**config.mk**
```make
export PLATFORM = ihp-sg13g2
export DESIGN_NAME = credit_receiver_mc
export DESIGN_NICKNAME = d
export VERILOG_FILES = /design/src/rtl/credit_receiver_mc_pkg.sv /design/src/rtl/credit_receiver_mc_arbiter.sv /design/src/rtl/credit_receiver_mc.sv
export SDC_FILE = /design/constraint.sdc
export NUM_CORES = 1
export LEC_CHECK = 0
export ABC_CLOCK_PERIOD_IN_PS = 4300
export BUFFER_PORTS_ARGS = -buffer_cell sg13g2_buf_4
export CORE_ASPECT_RATIO = 1.1
export CORE_MARGIN = 20
export CORE_UTILIZATION = 25
export CTS_CLUSTER_SIZE = 7
export DETAILED_ROUTE_END_ITERATION = 8
export HOLD_SLACK_MARGIN = 0.05
export SKIP_LAST_GASP = 1
export SLEW_MARGIN = 10
export SYNTH_ARGS = -nofsm -noshare
export SYNTH_HDL_FRONTEND = slang
export SYNTH_SLANG_ARGS = --single-unit
```
**constraint.sdc**
```tcl
create_clock -name clk -period 4.3 [get_ports clk]
set_clock_uncertainty 0.2 [all_clocks]
set_input_delay 0.43 -clock clk [delete_from_list [all_inputs] [get_ports clk]]
set_output_delay 0.43 -clock clk [all_outputs]
set_load 0.03 [all_outputs]
```
**src/rtl/credit_receiver_mc_pkg.sv**
```systemverilog
// rtl/credit_receiver_mc_pkg.sv - shared widths, credit return type and helpers
package credit_receiver_mc_pkg;

   // Widest channel id the shared credit-return record can carry.
   localparam int MaxIdWidth = 16;

   typedef struct packed {
      logic                  valid;
      logic [MaxIdWidth-1:0] id;
   } credit_return_t;

   // A single channel still needs a one-bit id field.
   function automatic int id_width(input int num_channels);
      return (num_channels > 1) ? $clog2(num_channels) : 1;
   endfunction

   // Counter must be able to hold MaxCredit itself.
   function automatic int count_width(input int max_credit);
      return $clog2(max_credit + 1);
   endfunction

   function automatic int pop_credit_width(input int pop_credit_max_change);
      return $clog2(pop_credit_max_change + 1);
   endfunction

   function automatic credit_return_t make_return(input logic valid,
                                                  input logic [MaxIdWidth-1:0] id);
      credit_return_t ret;
      ret.valid = valid;
      ret.id    = valid ? id : '0;
      return ret;
   endfunction

endpackage

```
**src/rtl/credit_receiver_mc_arbiter.sv**
```systemverilog
// rtl/credit_receiver_mc_arbiter.sv - round-robin arbiter for the shared credit-return wire
module credit_rr_arbiter
   import credit_receiver_mc_pkg::*;
#(
   parameter  int NumChannels = 4,
   localparam int IdWidth     = id_width(NumChannels)
) (
   input  logic                   clk,
   input  logic                   rst,
   input  logic [NumChannels-1:0] i_req,
   input  logic                   i_advance,
   output logic [NumChannels-1:0] o_grant,
   output logic [IdWidth-1:0]     o_id
);

   logic [IdWidth-1:0] r_ptr;
   logic [IdWidth-1:0] w_ptr_next;
   logic               w_found;

   // Search upward from the pointer, wrapping, and grant the first requester.
   always_comb begin
      o_grant = '0;
      o_id    = '0;
      w_found = 1'b0;
      for (int k = 0; k < NumChannels; k++) begin
         if (!w_found && i_req[IdWidth'((int'(r_ptr) + k) % NumChannels)]) begin
            w_found = 1'b1;
            o_grant[IdWidth'((int'(r_ptr) + k) % NumChannels)] = 1'b1;
            o_id    = IdWidth'((int'(r_ptr) + k) % NumChannels);
         end
      end
   end

   // The channel after the winner gets first look next time.
   always_comb begin
      w_ptr_next = (o_id == IdWidth'(NumChannels - 1)) ? '0 : o_id + 1'b1;
   end

   // Pointer only moves on an actual grant, so it holds through stalls and reset of the sender.
   always_ff @(posedge clk or posedge rst) begin
      if (rst) begin
         r_ptr <= '0;
      end else if (i_advance && w_found) begin
         r_ptr <= w_ptr_next;
      end
   end

endmodule

```
**src/rtl/credit_receiver_mc.sv**
```systemverilog
// rtl/credit_receiver_mc.sv - multi-channel credit receiver with round-robin credit return
module credit_receiver_mc
   import credit_receiver_mc_pkg::*;
#(
   parameter  int NumChannels        = 4,
   parameter  int DataWidth          = 8,
   parameter  int MaxCredit          = 8,
   parameter  int PopCreditMaxChange = 1,
   localparam int IdWidth            = id_width(NumChannels),
   localparam int CountWidth         = count_width(MaxCredit),
   localparam int PopCreditWidth     = pop_credit_width(PopCreditMaxChange)
) (
   input  logic                                clk,
   input  logic                                rst,
   input  logic                                push_sender_in_reset,
   output logic                                push_receiver_in_reset,
   input  logic                                push_valid,
   input  logic [IdWidth-1:0]                  push_vc,
   input  logic [DataWidth-1:0]                push_data,
   input  logic                                push_credit_stall,
   output logic                                push_credit,
   output logic [IdWidth-1:0]                  push_credit_id,
   output logic                                pop_valid,
   output logic [IdWidth-1:0]                  pop_vc,
   output logic [DataWidth-1:0]                pop_data,
   input  logic [NumChannels*PopCreditWidth-1:0] pop_credit,
   input  logic [NumChannels*CountWidth-1:0]   credit_initial,
   input  logic [NumChannels*CountWidth-1:0]   credit_withhold,
   output logic [NumChannels*CountWidth-1:0]   credit_count,
   output logic [NumChannels-1:0]              credit_available,
   output logic [NumChannels-1:0]              credit_overflow
);

   logic                   w_in_reset;
   logic [NumChannels-1:0] w_eligible;
   logic [NumChannels-1:0] w_grant;
   logic [IdWidth-1:0]     w_arb_id;
   credit_return_t         w_ret;

   assign w_in_reset             = rst | push_sender_in_reset;
   assign push_receiver_in_reset = rst;

   // Flits pass straight through; only validity is masked while either side is in reset.
   assign pop_valid = push_valid & ~w_in_reset;
   assign pop_vc    = push_vc;
   assign pop_data  = push_data;

   // A channel may return a credit only from registered availability, never from this cycle's pop_credit.
   assign w_eligible = credit_available & {NumChannels{~push_credit_stall & ~w_in_reset}};

   credit_rr_arbiter #(
      .NumChannels(NumChannels)
   ) u_arbiter (
      .clk       (clk),
      .rst       (rst),
      .i_req     (w_eligible),
      .i_advance (|w_eligible),
      .o_grant   (w_grant),
      .o_id      (w_arb_id)
   );

   assign w_ret = make_return(|w_eligible, MaxIdWidth'(w_arb_id));

   // Drive the shared credit wire from the return record; id reads zero when nothing is returned.
   always_comb begin
      push_credit    = w_ret.valid;
      push_credit_id = '0;
      for (int c = 0; c < NumChannels; c++) begin
         if (w_ret.valid && (w_ret.id == MaxIdWidth'(c))) begin
            push_credit_id = IdWidth'(c);
         end
      end
   end

   for (genvar c = 0; c < NumChannels; c++) begin : g_chan
      logic [CountWidth-1:0]     r_count;
      logic                      r_overflow;
      logic [CountWidth:0]       w_next;
      logic [CountWidth-1:0]     w_initial;
      logic [CountWidth-1:0]     w_withhold;
      logic [PopCreditWidth-1:0] w_pop;

      assign w_initial  = credit_initial[c*CountWidth +: CountWidth];
      assign w_withhold = credit_withhold[c*CountWidth +: CountWidth];
      assign w_pop      = pop_credit[c*PopCreditWidth +: PopCreditWidth];

      // One extra bit so a replenish past the ceiling is visible before clamping.
      // A grant implies count > withhold >= 0, so the subtraction cannot wrap.
      assign w_next = {1'b0, r_count}
                    + (CountWidth+1)'(w_pop)
                    - (CountWidth+1)'(w_grant[c]);

      // Per-channel counter: reload while the sender is in reset, otherwise replenish minus grant, saturating.
      always_ff @(posedge clk or posedge rst) begin
         if (rst) begin
            r_count    <= '0;
            r_overflow <= 1'b0;
         end else if (push_sender_in_reset) begin
            if (w_initial > CountWidth'(MaxCredit)) begin
               r_count    <= CountWidth'(MaxCredit);
               r_overflow <= 1'b1;
            end else begin
               r_count <= w_initial;
            end
         end else if (w_next > (CountWidth+1)'(MaxCredit)) begin
            r_count    <= CountWidth'(MaxCredit);
            r_overflow <= 1'b1;
         end else begin
            r_count <= w_next[CountWidth-1:0];
         end
      end

      assign credit_count[c*CountWidth +: CountWidth] = r_count;
      assign credit_available[c]                      = r_count > w_withhold;
      assign credit_overflow[c]                       = r_overflow;
   end

endmodule

```
==> summary.txt, run 1 <==
Clocking
  – Post-CTS setup repair buffer count: 0
  – Number of buffers on the longest clock path: 2
  – Clk pin slew, worst setup/hold paths: 0.05 ns
  – Clock network latency to the later pin of the worst-skew pair: 0.19 ns
  – Sinks on Clock Net: 22
  – Hold buffer count at CTS: 0
  – Number of buffers added by the clock tree synthesis step: 5
  – Root buffer cell: sg13g2_buf_4
  – H-tree depth: 2
  – Post-cts resize count: 0
  – CTS tree: done

Floorplan
  – Tap Cells: 0
  – Width of the die: 150 um
  – IO Count: 90
  – Overall die height: 161 um
  – Die ar.: 0.0242 sq mm
  – Placeable core region: 0.0129 sq mm
  – Starting utilization of the core area: 0.260
  – Placement row count: 31

Worst setup path
  – Worst stage delay on the critical path: 0.26 ns
  – Category of cells accounting for the largest share of critical-path delay: simple AND/OR/NAND/NOR gates
  – Critical Path AT: 1.71 ns
  – Slowest stage cell, crit path: sg13g2_dfrbpq_1
  – Crit-path most repeated cell: sg13g2_a21o_1
  – Peak fanout along the critical path: 7
  – Nature of the critical path endpoint: output port
  – Critical Setup Path Class: flip-flop to output port
  – Combined buffer and inverter count along the critical path: 2
  – Worst endpoint required time: 3.67 ns
  – Cell Chain, Critical Path: nor2b_2 -> a221oi_1 -> a21o_1 -> or2_1 -> inv_8 -> nand2_1 -> a21o_1 -> a21oi_1 -> nor3_1 -> buf_4
  – Critical Path Source Type: flip-flop

Power
  – Peak supply drop: 1.80 mV
  – Static leakage: 555 nW
  – Power per cell area: 135 mW/mm^2

Synth
  – Warnings, synthesis: 1
  – Synthesized netlist net count: 313
  – Post-synth top area share: 0.322
  – Netlist Area Pre-Place: 0.00335 sq mm
  – Register bit count reported by yosys: 22
  – Ys flop type: sg13g2_dfrbpq_1
  – Synth area leader: sg13g2_dfrbpq_1
  – Post-synth cell types: 32
  – Post-synthesis sequential area ratio: 0.322
  – Most frequent cell after synthesis: sg13g2_o21ai_1
  – Largest cells by area after synthesis: sg13g2_dfrbpq_1, sg13g2_o21ai_1, sg13g2_nand2_1, sg13g2_xnor2_1, sg13g2_buf_1
  – Synthesized area per cell: 12.8 sq um
  – Gate count after technology mapping: 262
  – Top cells by instance count after synthesis: sg13g2_o21ai_1, sg13g2_nand2_1, sg13g2_dfrbpq_1, sg13g2_inv_1

Drt
  – Per-cell routed wire length: 25.2 um
  – Number of detailed-route iterations in the first pass: 4
  – Count of nets left with antenna violations after detail routing: 0
  – Wire length on Metal2: 4.65 mm
  – Post-DR vias/cell: 5.87
  – Number of remaining DRC errors: 0
  – Overall via count from detail_route: 1,925
  – Detailed Route Iter0 Violations: 94
  – Length of routed Metal3 wiring: 3.52 mm
  – Detailed-route wire length: 8.26 mm
  – Metal4 Wirelength: 75 um

Layout
  – Share of layout cells above drive strength 1: 0.241
  – Number of fill cells: 891
  – Growth of design area from synthesis to finish: 28.8%
  – Count of non-filler cells in the finished layout: 328
  – Antenna cells: 0
  – Post-layout net count: 379

Timing
  – Transition time at the pin with the least slew margin: 0.359 ns
  – Final hold vios: 0
  – Share of the clock period used by the worst path after layout: 0.544
  – Number of max-fanout violations in the final report: 0
  – Crit path setup slack, layout: 1.96 ns
  – Relative max-transition margin: 0.857
  – Setup tns final: 0 ns
  – Final Hold Slack: 0.112 ns
  – Final number of setup-violating endpoints: 0
  – Fmax achieved: 427 MHz
  – Max Slew Vio Count: 0
  – RSZ-0062 raised after global routing: false
  – Period minus WS final: 2.34 ns

Job
  – Max-cap violations: 0

Run status
  – Run status: finished, final reports clean

Global routing
  – Global-route usage over all layers: 0.0465
  – Antenna violations before repair: 0
  – Via count of the first global-routing pass: 1,940
  – Leftover overflow at the end of global routing: 0
  – Maximum number of pins on one net before global-route repair: 9
  – Wire length of the first global-routing pass: 12.7 mm

Place
  – Detail Placement HPWL: 6.99 mm
  – Final RePlAce weighted congestion: 0.491
  – Number of buffer cells added on primary ports: 69
  – Dpl cells: 321
  – Worst setup timing slack at the placement stage: 1.99 ns

Hold path
  – Classification of the worst-slack hold path: flip-flop to flip-flop
[through the flow]
stage / cell area, sq um / utilization / power [mW]
finish: 4310 / 0.335 / 0.582
global route: 4310 / 0.335 / 0.611
CTS: 4310 / 0.335 / 0.585
detailed placement: 4230 / 0.328 / 0.495
global placement: 4230 / 0.328 / 0.494
floorplan: 3350 / - / 0.433
[worst reg2reg max path: stages (launching register included)]
cell	delay, ns
sg13g2_dfrbpq_1	0.28
sg13g2_nor2b_2	0.18
sg13g2_a221oi_1	0.09
sg13g2_a21o_1	0.14
sg13g2_or2_1	0.22
sg13g2_inv_8	0.05
sg13g2_a22oi_1	0.07
sg13g2_o21ai_1	0.13
sg13g2_buf_1	0.19
sg13g2_and3_1	0.17
sg13g2_a221oi_1	0.07
sg13g2_a221oi_1	0.15
[routing by layer]
layer   track usage  part of all wire
Metal5            0            0.0012
Metal4     0.000376            0.0091
Metal3       0.0716              0.43
Metal2        0.119              0.56
[path summary, 6_finish.rpt]
check / endpoint / cells past startpoint / slack [ns] / from
setup / recovery: push_credit_id[1] / 10 / 1.96 / g_chan[0].r_count[0]
hold / removal: g_chan[0].r_overflow / 2 / 0.11 / g_chan[0].r_overflow
setup reg to reg: g_chan[1].r_count[2] / 11 / 2.21 / g_chan[0].r_count[0]
hold reg to reg: g_chan[0].r_overflow / 2 / 0.11 / g_chan[0].r_overflow
max in group asynchronous: g_chan[3].r_overflow / 4 / 3.05 / rst
min in group asynchronous: g_chan[1].r_count[0] / 2 / 0.37 / rst
[power breakdown]
group,internal (mW),total (mW),switching (mW)
registers,0.297,0.318,0.0210
clock network,0.0443,0.0906,0.0459
logic,0.0800,0.174,0.0939
[sequential cells by signal (all words and copies together) (netlist names)]
name and flops:
g_chan.r_overflow 4, u_arbiter.r_ptr 2, g_chan.r_count 16
[area by class of cell]
class | count | area, sq um | share of cell area
clock buffer | 5 | 72.6 | 0.0168
clock inverter | 2 | 10.9 | 0.00253
timing repair buffer | 81 | 1090 | 0.253
multi-input combinational | 196 | 1930 | 0.447
inverter | 22 | 132 | 0.0307
sequential | 22 | 1080 | 0.250
[cell families after synthesis]
kind of cell	synth area share
flip-flops	0.322
buffers and inverters	0.102
AO/OA/AOI/OAI	0.200
XOR/XNOR	0.0477
AND/OR/NAND/NOR	0.323
multiplexers	0.00542
[layout by cell type, fill, tap and decap left out, types with 2 or more instances in the layout]
cell	count
sg13g2_a21o_1	8
sg13g2_a21oi_1	11
sg13g2_a221oi_1	8
sg13g2_a22oi_1	4
sg13g2_and2_1	9
sg13g2_and3_1	2
sg13g2_buf_1	12
sg13g2_buf_4	74
sg13g2_dfrbpq_1	22
sg13g2_inv_1	23
sg13g2_nand2_1	26
sg13g2_nand2b_1	8
sg13g2_nand3_1	10
sg13g2_nand3b_1	3
sg13g2_nand4_1	4
sg13g2_nor2_1	17
sg13g2_nor2_2	2
sg13g2_nor2b_1	8
sg13g2_nor3_1	13
sg13g2_nor4_1	3
sg13g2_o21ai_1	34
sg13g2_or2_1	5
sg13g2_or3_1	6
sg13g2_xnor2_1	9
sg13g2_xor2_1	2
Note: power is estimated with default switching activity, not from simulation.
==> run 2, diff against run 1 <==
ABC_CLOCK_PERIOD_IN_PS = 1920   (was 4300)
clock period = 1.92 ns   (was 4.3 ns; I/O delays follow)
==> run 2 against run 1 <==
  * Sequential share of layout area fell by 2.7 points
  * Highest routed layer is now Metal4
  * Global-route usage rose by 0.14 points
  * Routed wire length rose by 4.4%
  * Largest power group unchanged
  * Setup slack got worse by 1.9 ns
  * Hold slack got worse by 0.037 ns
==> summary.txt, run 2 (synthesized netlist as in run 1, its figures left out) <==
Drt
  – Per-cell routed wire length: 23.5 um
  – Detailed-route wire length: 8.62 mm
  – Detailed Route Iter0 Violations: 93
  – Post-DR vias/cell: 5.66
  – Number of detailed-route iterations in the first pass: 4
  – Count of nets left with antenna violations after detail routing: 0
  – Overall via count from detail_route: 2,077
  – Number of remaining DRC errors: 0

Layout
  – Share of layout cells above drive strength 1: 0.240
  – Register name with the most flops: g_chan.r_count
  – Combined area of the multi-input logic cells: 0.00194 sq mm
  – Antenna cells: 0
  – Number of flip-flops under the largest register name: 16
  – Number of fill cells: 848
  – Design Area, Final: 0.00485 sq mm
  – Most frequent cells in the layout: sg13g2_buf_4, sg13g2_o21ai_1, sg13g2_nand2_1
  – Post-layout net count: 418
  – Growth of design area from synthesis to finish: 44.9%
  – Footprint of the flip-flops and latches: 0.00108 sq mm
  – Most common cell after layout, fill and taps aside: sg13g2_buf_4
  – Registers with the most flip-flops: g_chan.r_count (16), g_chan.r_overflow (4), u_arbiter.r_ptr (2)

Power
  – Power per cell area: 279 mW/mm^2
  – Fraction of power consumed by combinational cells: 0.331
  – Switch Pwr: 0.371 mW
  – Sw Ratio: 0.274
  – Sum of internal, switching and leakage power: 1.36 mW
  – Pint: 0.984 mW
  – Static leakage: 532 nW
  – Fraction of power consumed by the clock network: 0.149
  – Sequential Power Share: 0.520
  – Peak supply drop: 3.00 mV

Worst setup path
  – Peak fanout along the critical path: 5
  – Crit-path most repeated cell: sg13g2_a21o_1
  – Worst reg2reg path startpoint: g_chan[0].r_count[0]
  – Destination of the critical timing path: push_credit_id[1]
  – Critical Setup Path Class: flip-flop to output port
  – Capture instance of the worst register-to-register path: g_chan[1].r_overflow
  – Worst stage delay on the critical path: 0.18 ns
  – Cells on worst reg2reg path: 11
  – Nature of the critical path endpoint: output port
  – Category of cells accounting for the largest share of critical-path delay: compound AO/OA/AOI/OAI gates
  – Instance count on the critical path: 10
  – Slowest stage cell, crit path: sg13g2_dfrbpq_1
  – Cell Chain, Critical Path: nor2b_2 -> a221oi_1 -> a21o_1 -> or2_2 -> inv_8 -> nand2_1 -> a21o_1 -> a21oi_1 -> nor3_2 -> buf_4
  – Worst endpoint required time: 1.53 ns
  – Critical Path Source Type: flip-flop
  – Worst R2R Setup Slack: 0.12 ns
  – Critical Path AT: 1.43 ns
  – Combined buffer and inverter count along the critical path: 2
  – Source of the critical timing path: g_chan[0].r_count[0]

Job
  – Max-cap violations: 0

Floorplan
  – Die ar.: 0.0242 sq mm
  – Placeable core region: 0.0129 sq mm
  – Starting utilization of the core area: 0.260
  – IO Count: 90
  – Placement row count: 31
  – Width of the die: 150 um
  – Tap Cells: 0
  – Overall die height: 161 um

Timing
  – Share of the clock period used by the worst path after layout: 0.950
  – Final number of setup-violating endpoints: 0
  – Period minus WS final: 1.82 ns
  – Max Slew Vio Count: 0
  – Final Hold Slack: 0.0754 ns
  – Setup tns final: 0 ns
  – Number of max-fanout violations in the final report: 0
  – Relative max-transition margin: 0.911
  – Transition time at the pin with the least slew margin: 0.223 ns
  – RSZ-0062 raised after global routing: true
  – Final hold vios: 0
  – Fmax achieved: 548 MHz

Clocking
  – Root buffer cell: sg13g2_buf_4
  – H-tree depth: 2
  – Number of buffers on the longest clock path: 2
  – Sinks on Clock Net: 22
  – Clock network latency to the later pin of the worst-skew pair: 0.19 ns
  – Clk pin slew, worst setup/hold paths: 0.05 ns
  – CTS tree: done
  – Number of buffers added by the clock tree synthesis step: 5

Place
  – Post-Place Cell Area: 0.00429 sq mm
  – Number of buffer cells added on primary ports: 69
  – Final RePlAce weighted congestion: 0.496
  – Detail Placement HPWL: 6.81 mm

Global routing
  – Global-route usage over all layers: 0.0479
  – Via count of the first global-routing pass: 2,087
  – Maximum number of pins on one net before global-route repair: 9
  – Antenna violations before repair: 0
  – Wire length of the first global-routing pass: 13.0 mm
  – Leftover overflow at the end of global routing: 0

Run status
  – Run status: finished, final reports clean

Hold path
  – Classification of the worst-slack hold path: primary input to flip-flop
-- run 2: final cells by class --
cell class              count  share of cell area
flip-flops and latches     22               0.223
inverters                  22              0.0273
clock buffers               5              0.0150
repair buffers            120               0.332
clock inverters             2             0.00225
multi-input cells         196               0.400
-- run 2: routing by layer --
layer / track usage / share of wire / wire length (um)
Metal4: 0.000188 / 0.024 / 203
Metal2: 0.127 / 0.57 / 4900
Metal3: 0.0704 / 0.41 / 3520
Metal5: 0 / 0 / 0
-- run 2: power groups by stage --
stage | sequential, mW | combinational [mW] | clock, mW
after global routing | 0.711 | 0.490 | 0.225
after global placement | 0.710 | 0.399 | 0
final | 0.705 | 0.448 | 0.202
after CTS | 0.703 | 0.436 | 0.210
after detailed placement | 0.711 | 0.403 | 0
after floorplan | 0.732 | 0.238 | 0
-- run 2: worst min-delay path: stages --
cell	delay, ns
sg13g2_buf_4	0.08
sg13g2_and2_1	0.08
sg13g2_a21o_1	0.08
-- run 2: per-stage QoR --
stage               instances   util  setup slack, ns
global route              367  0.376          -0.0134
floorplan                 262      -           0.0432
CTS                       360  0.370           0.0457
finish                    367  0.376           0.0959
global placement          329  0.333            0.100
detailed placement        329  0.333           0.0334
-- run 2: worst min path at each step --
| stage | startpoint | to | slack, ns | cells after the start |
|---|---|---|---|---|
| 2_1_floorplan | g_chan[1].r_overflow | g_chan[1].r_overflow | 0.07 | 2 |
| 3_3_place_gp | g_chan[0].r_overflow | g_chan[0].r_overflow | 0.10 | 2 |
| 3_5_place_dp | g_chan[0].r_overflow | g_chan[0].r_overflow | 0.1 | 2 |
| 4_1_cts | push_sender_in_reset | g_chan[1].r_count[3] | 0.07 | 3 |
| 5_1_grt | push_sender_in_reset | g_chan[1].r_count[3] | 0.08 | 3 |
| 6_report | push_sender_in_reset | g_chan[1].r_count[3] | 0.08 | 3 |
-- run 2: what timing repair did --
item / 4_1_cts / 5_1_grt
endpoints found under the hold margin: 17 / 0
endpoints found under the setup margin: 1 / 9
pin swaps: 0 / 8
gates resized for setup: 1 / 6
setup buffers: 0 / 7
hold buffers: 24 / 0
gates cloned: 0 / 0
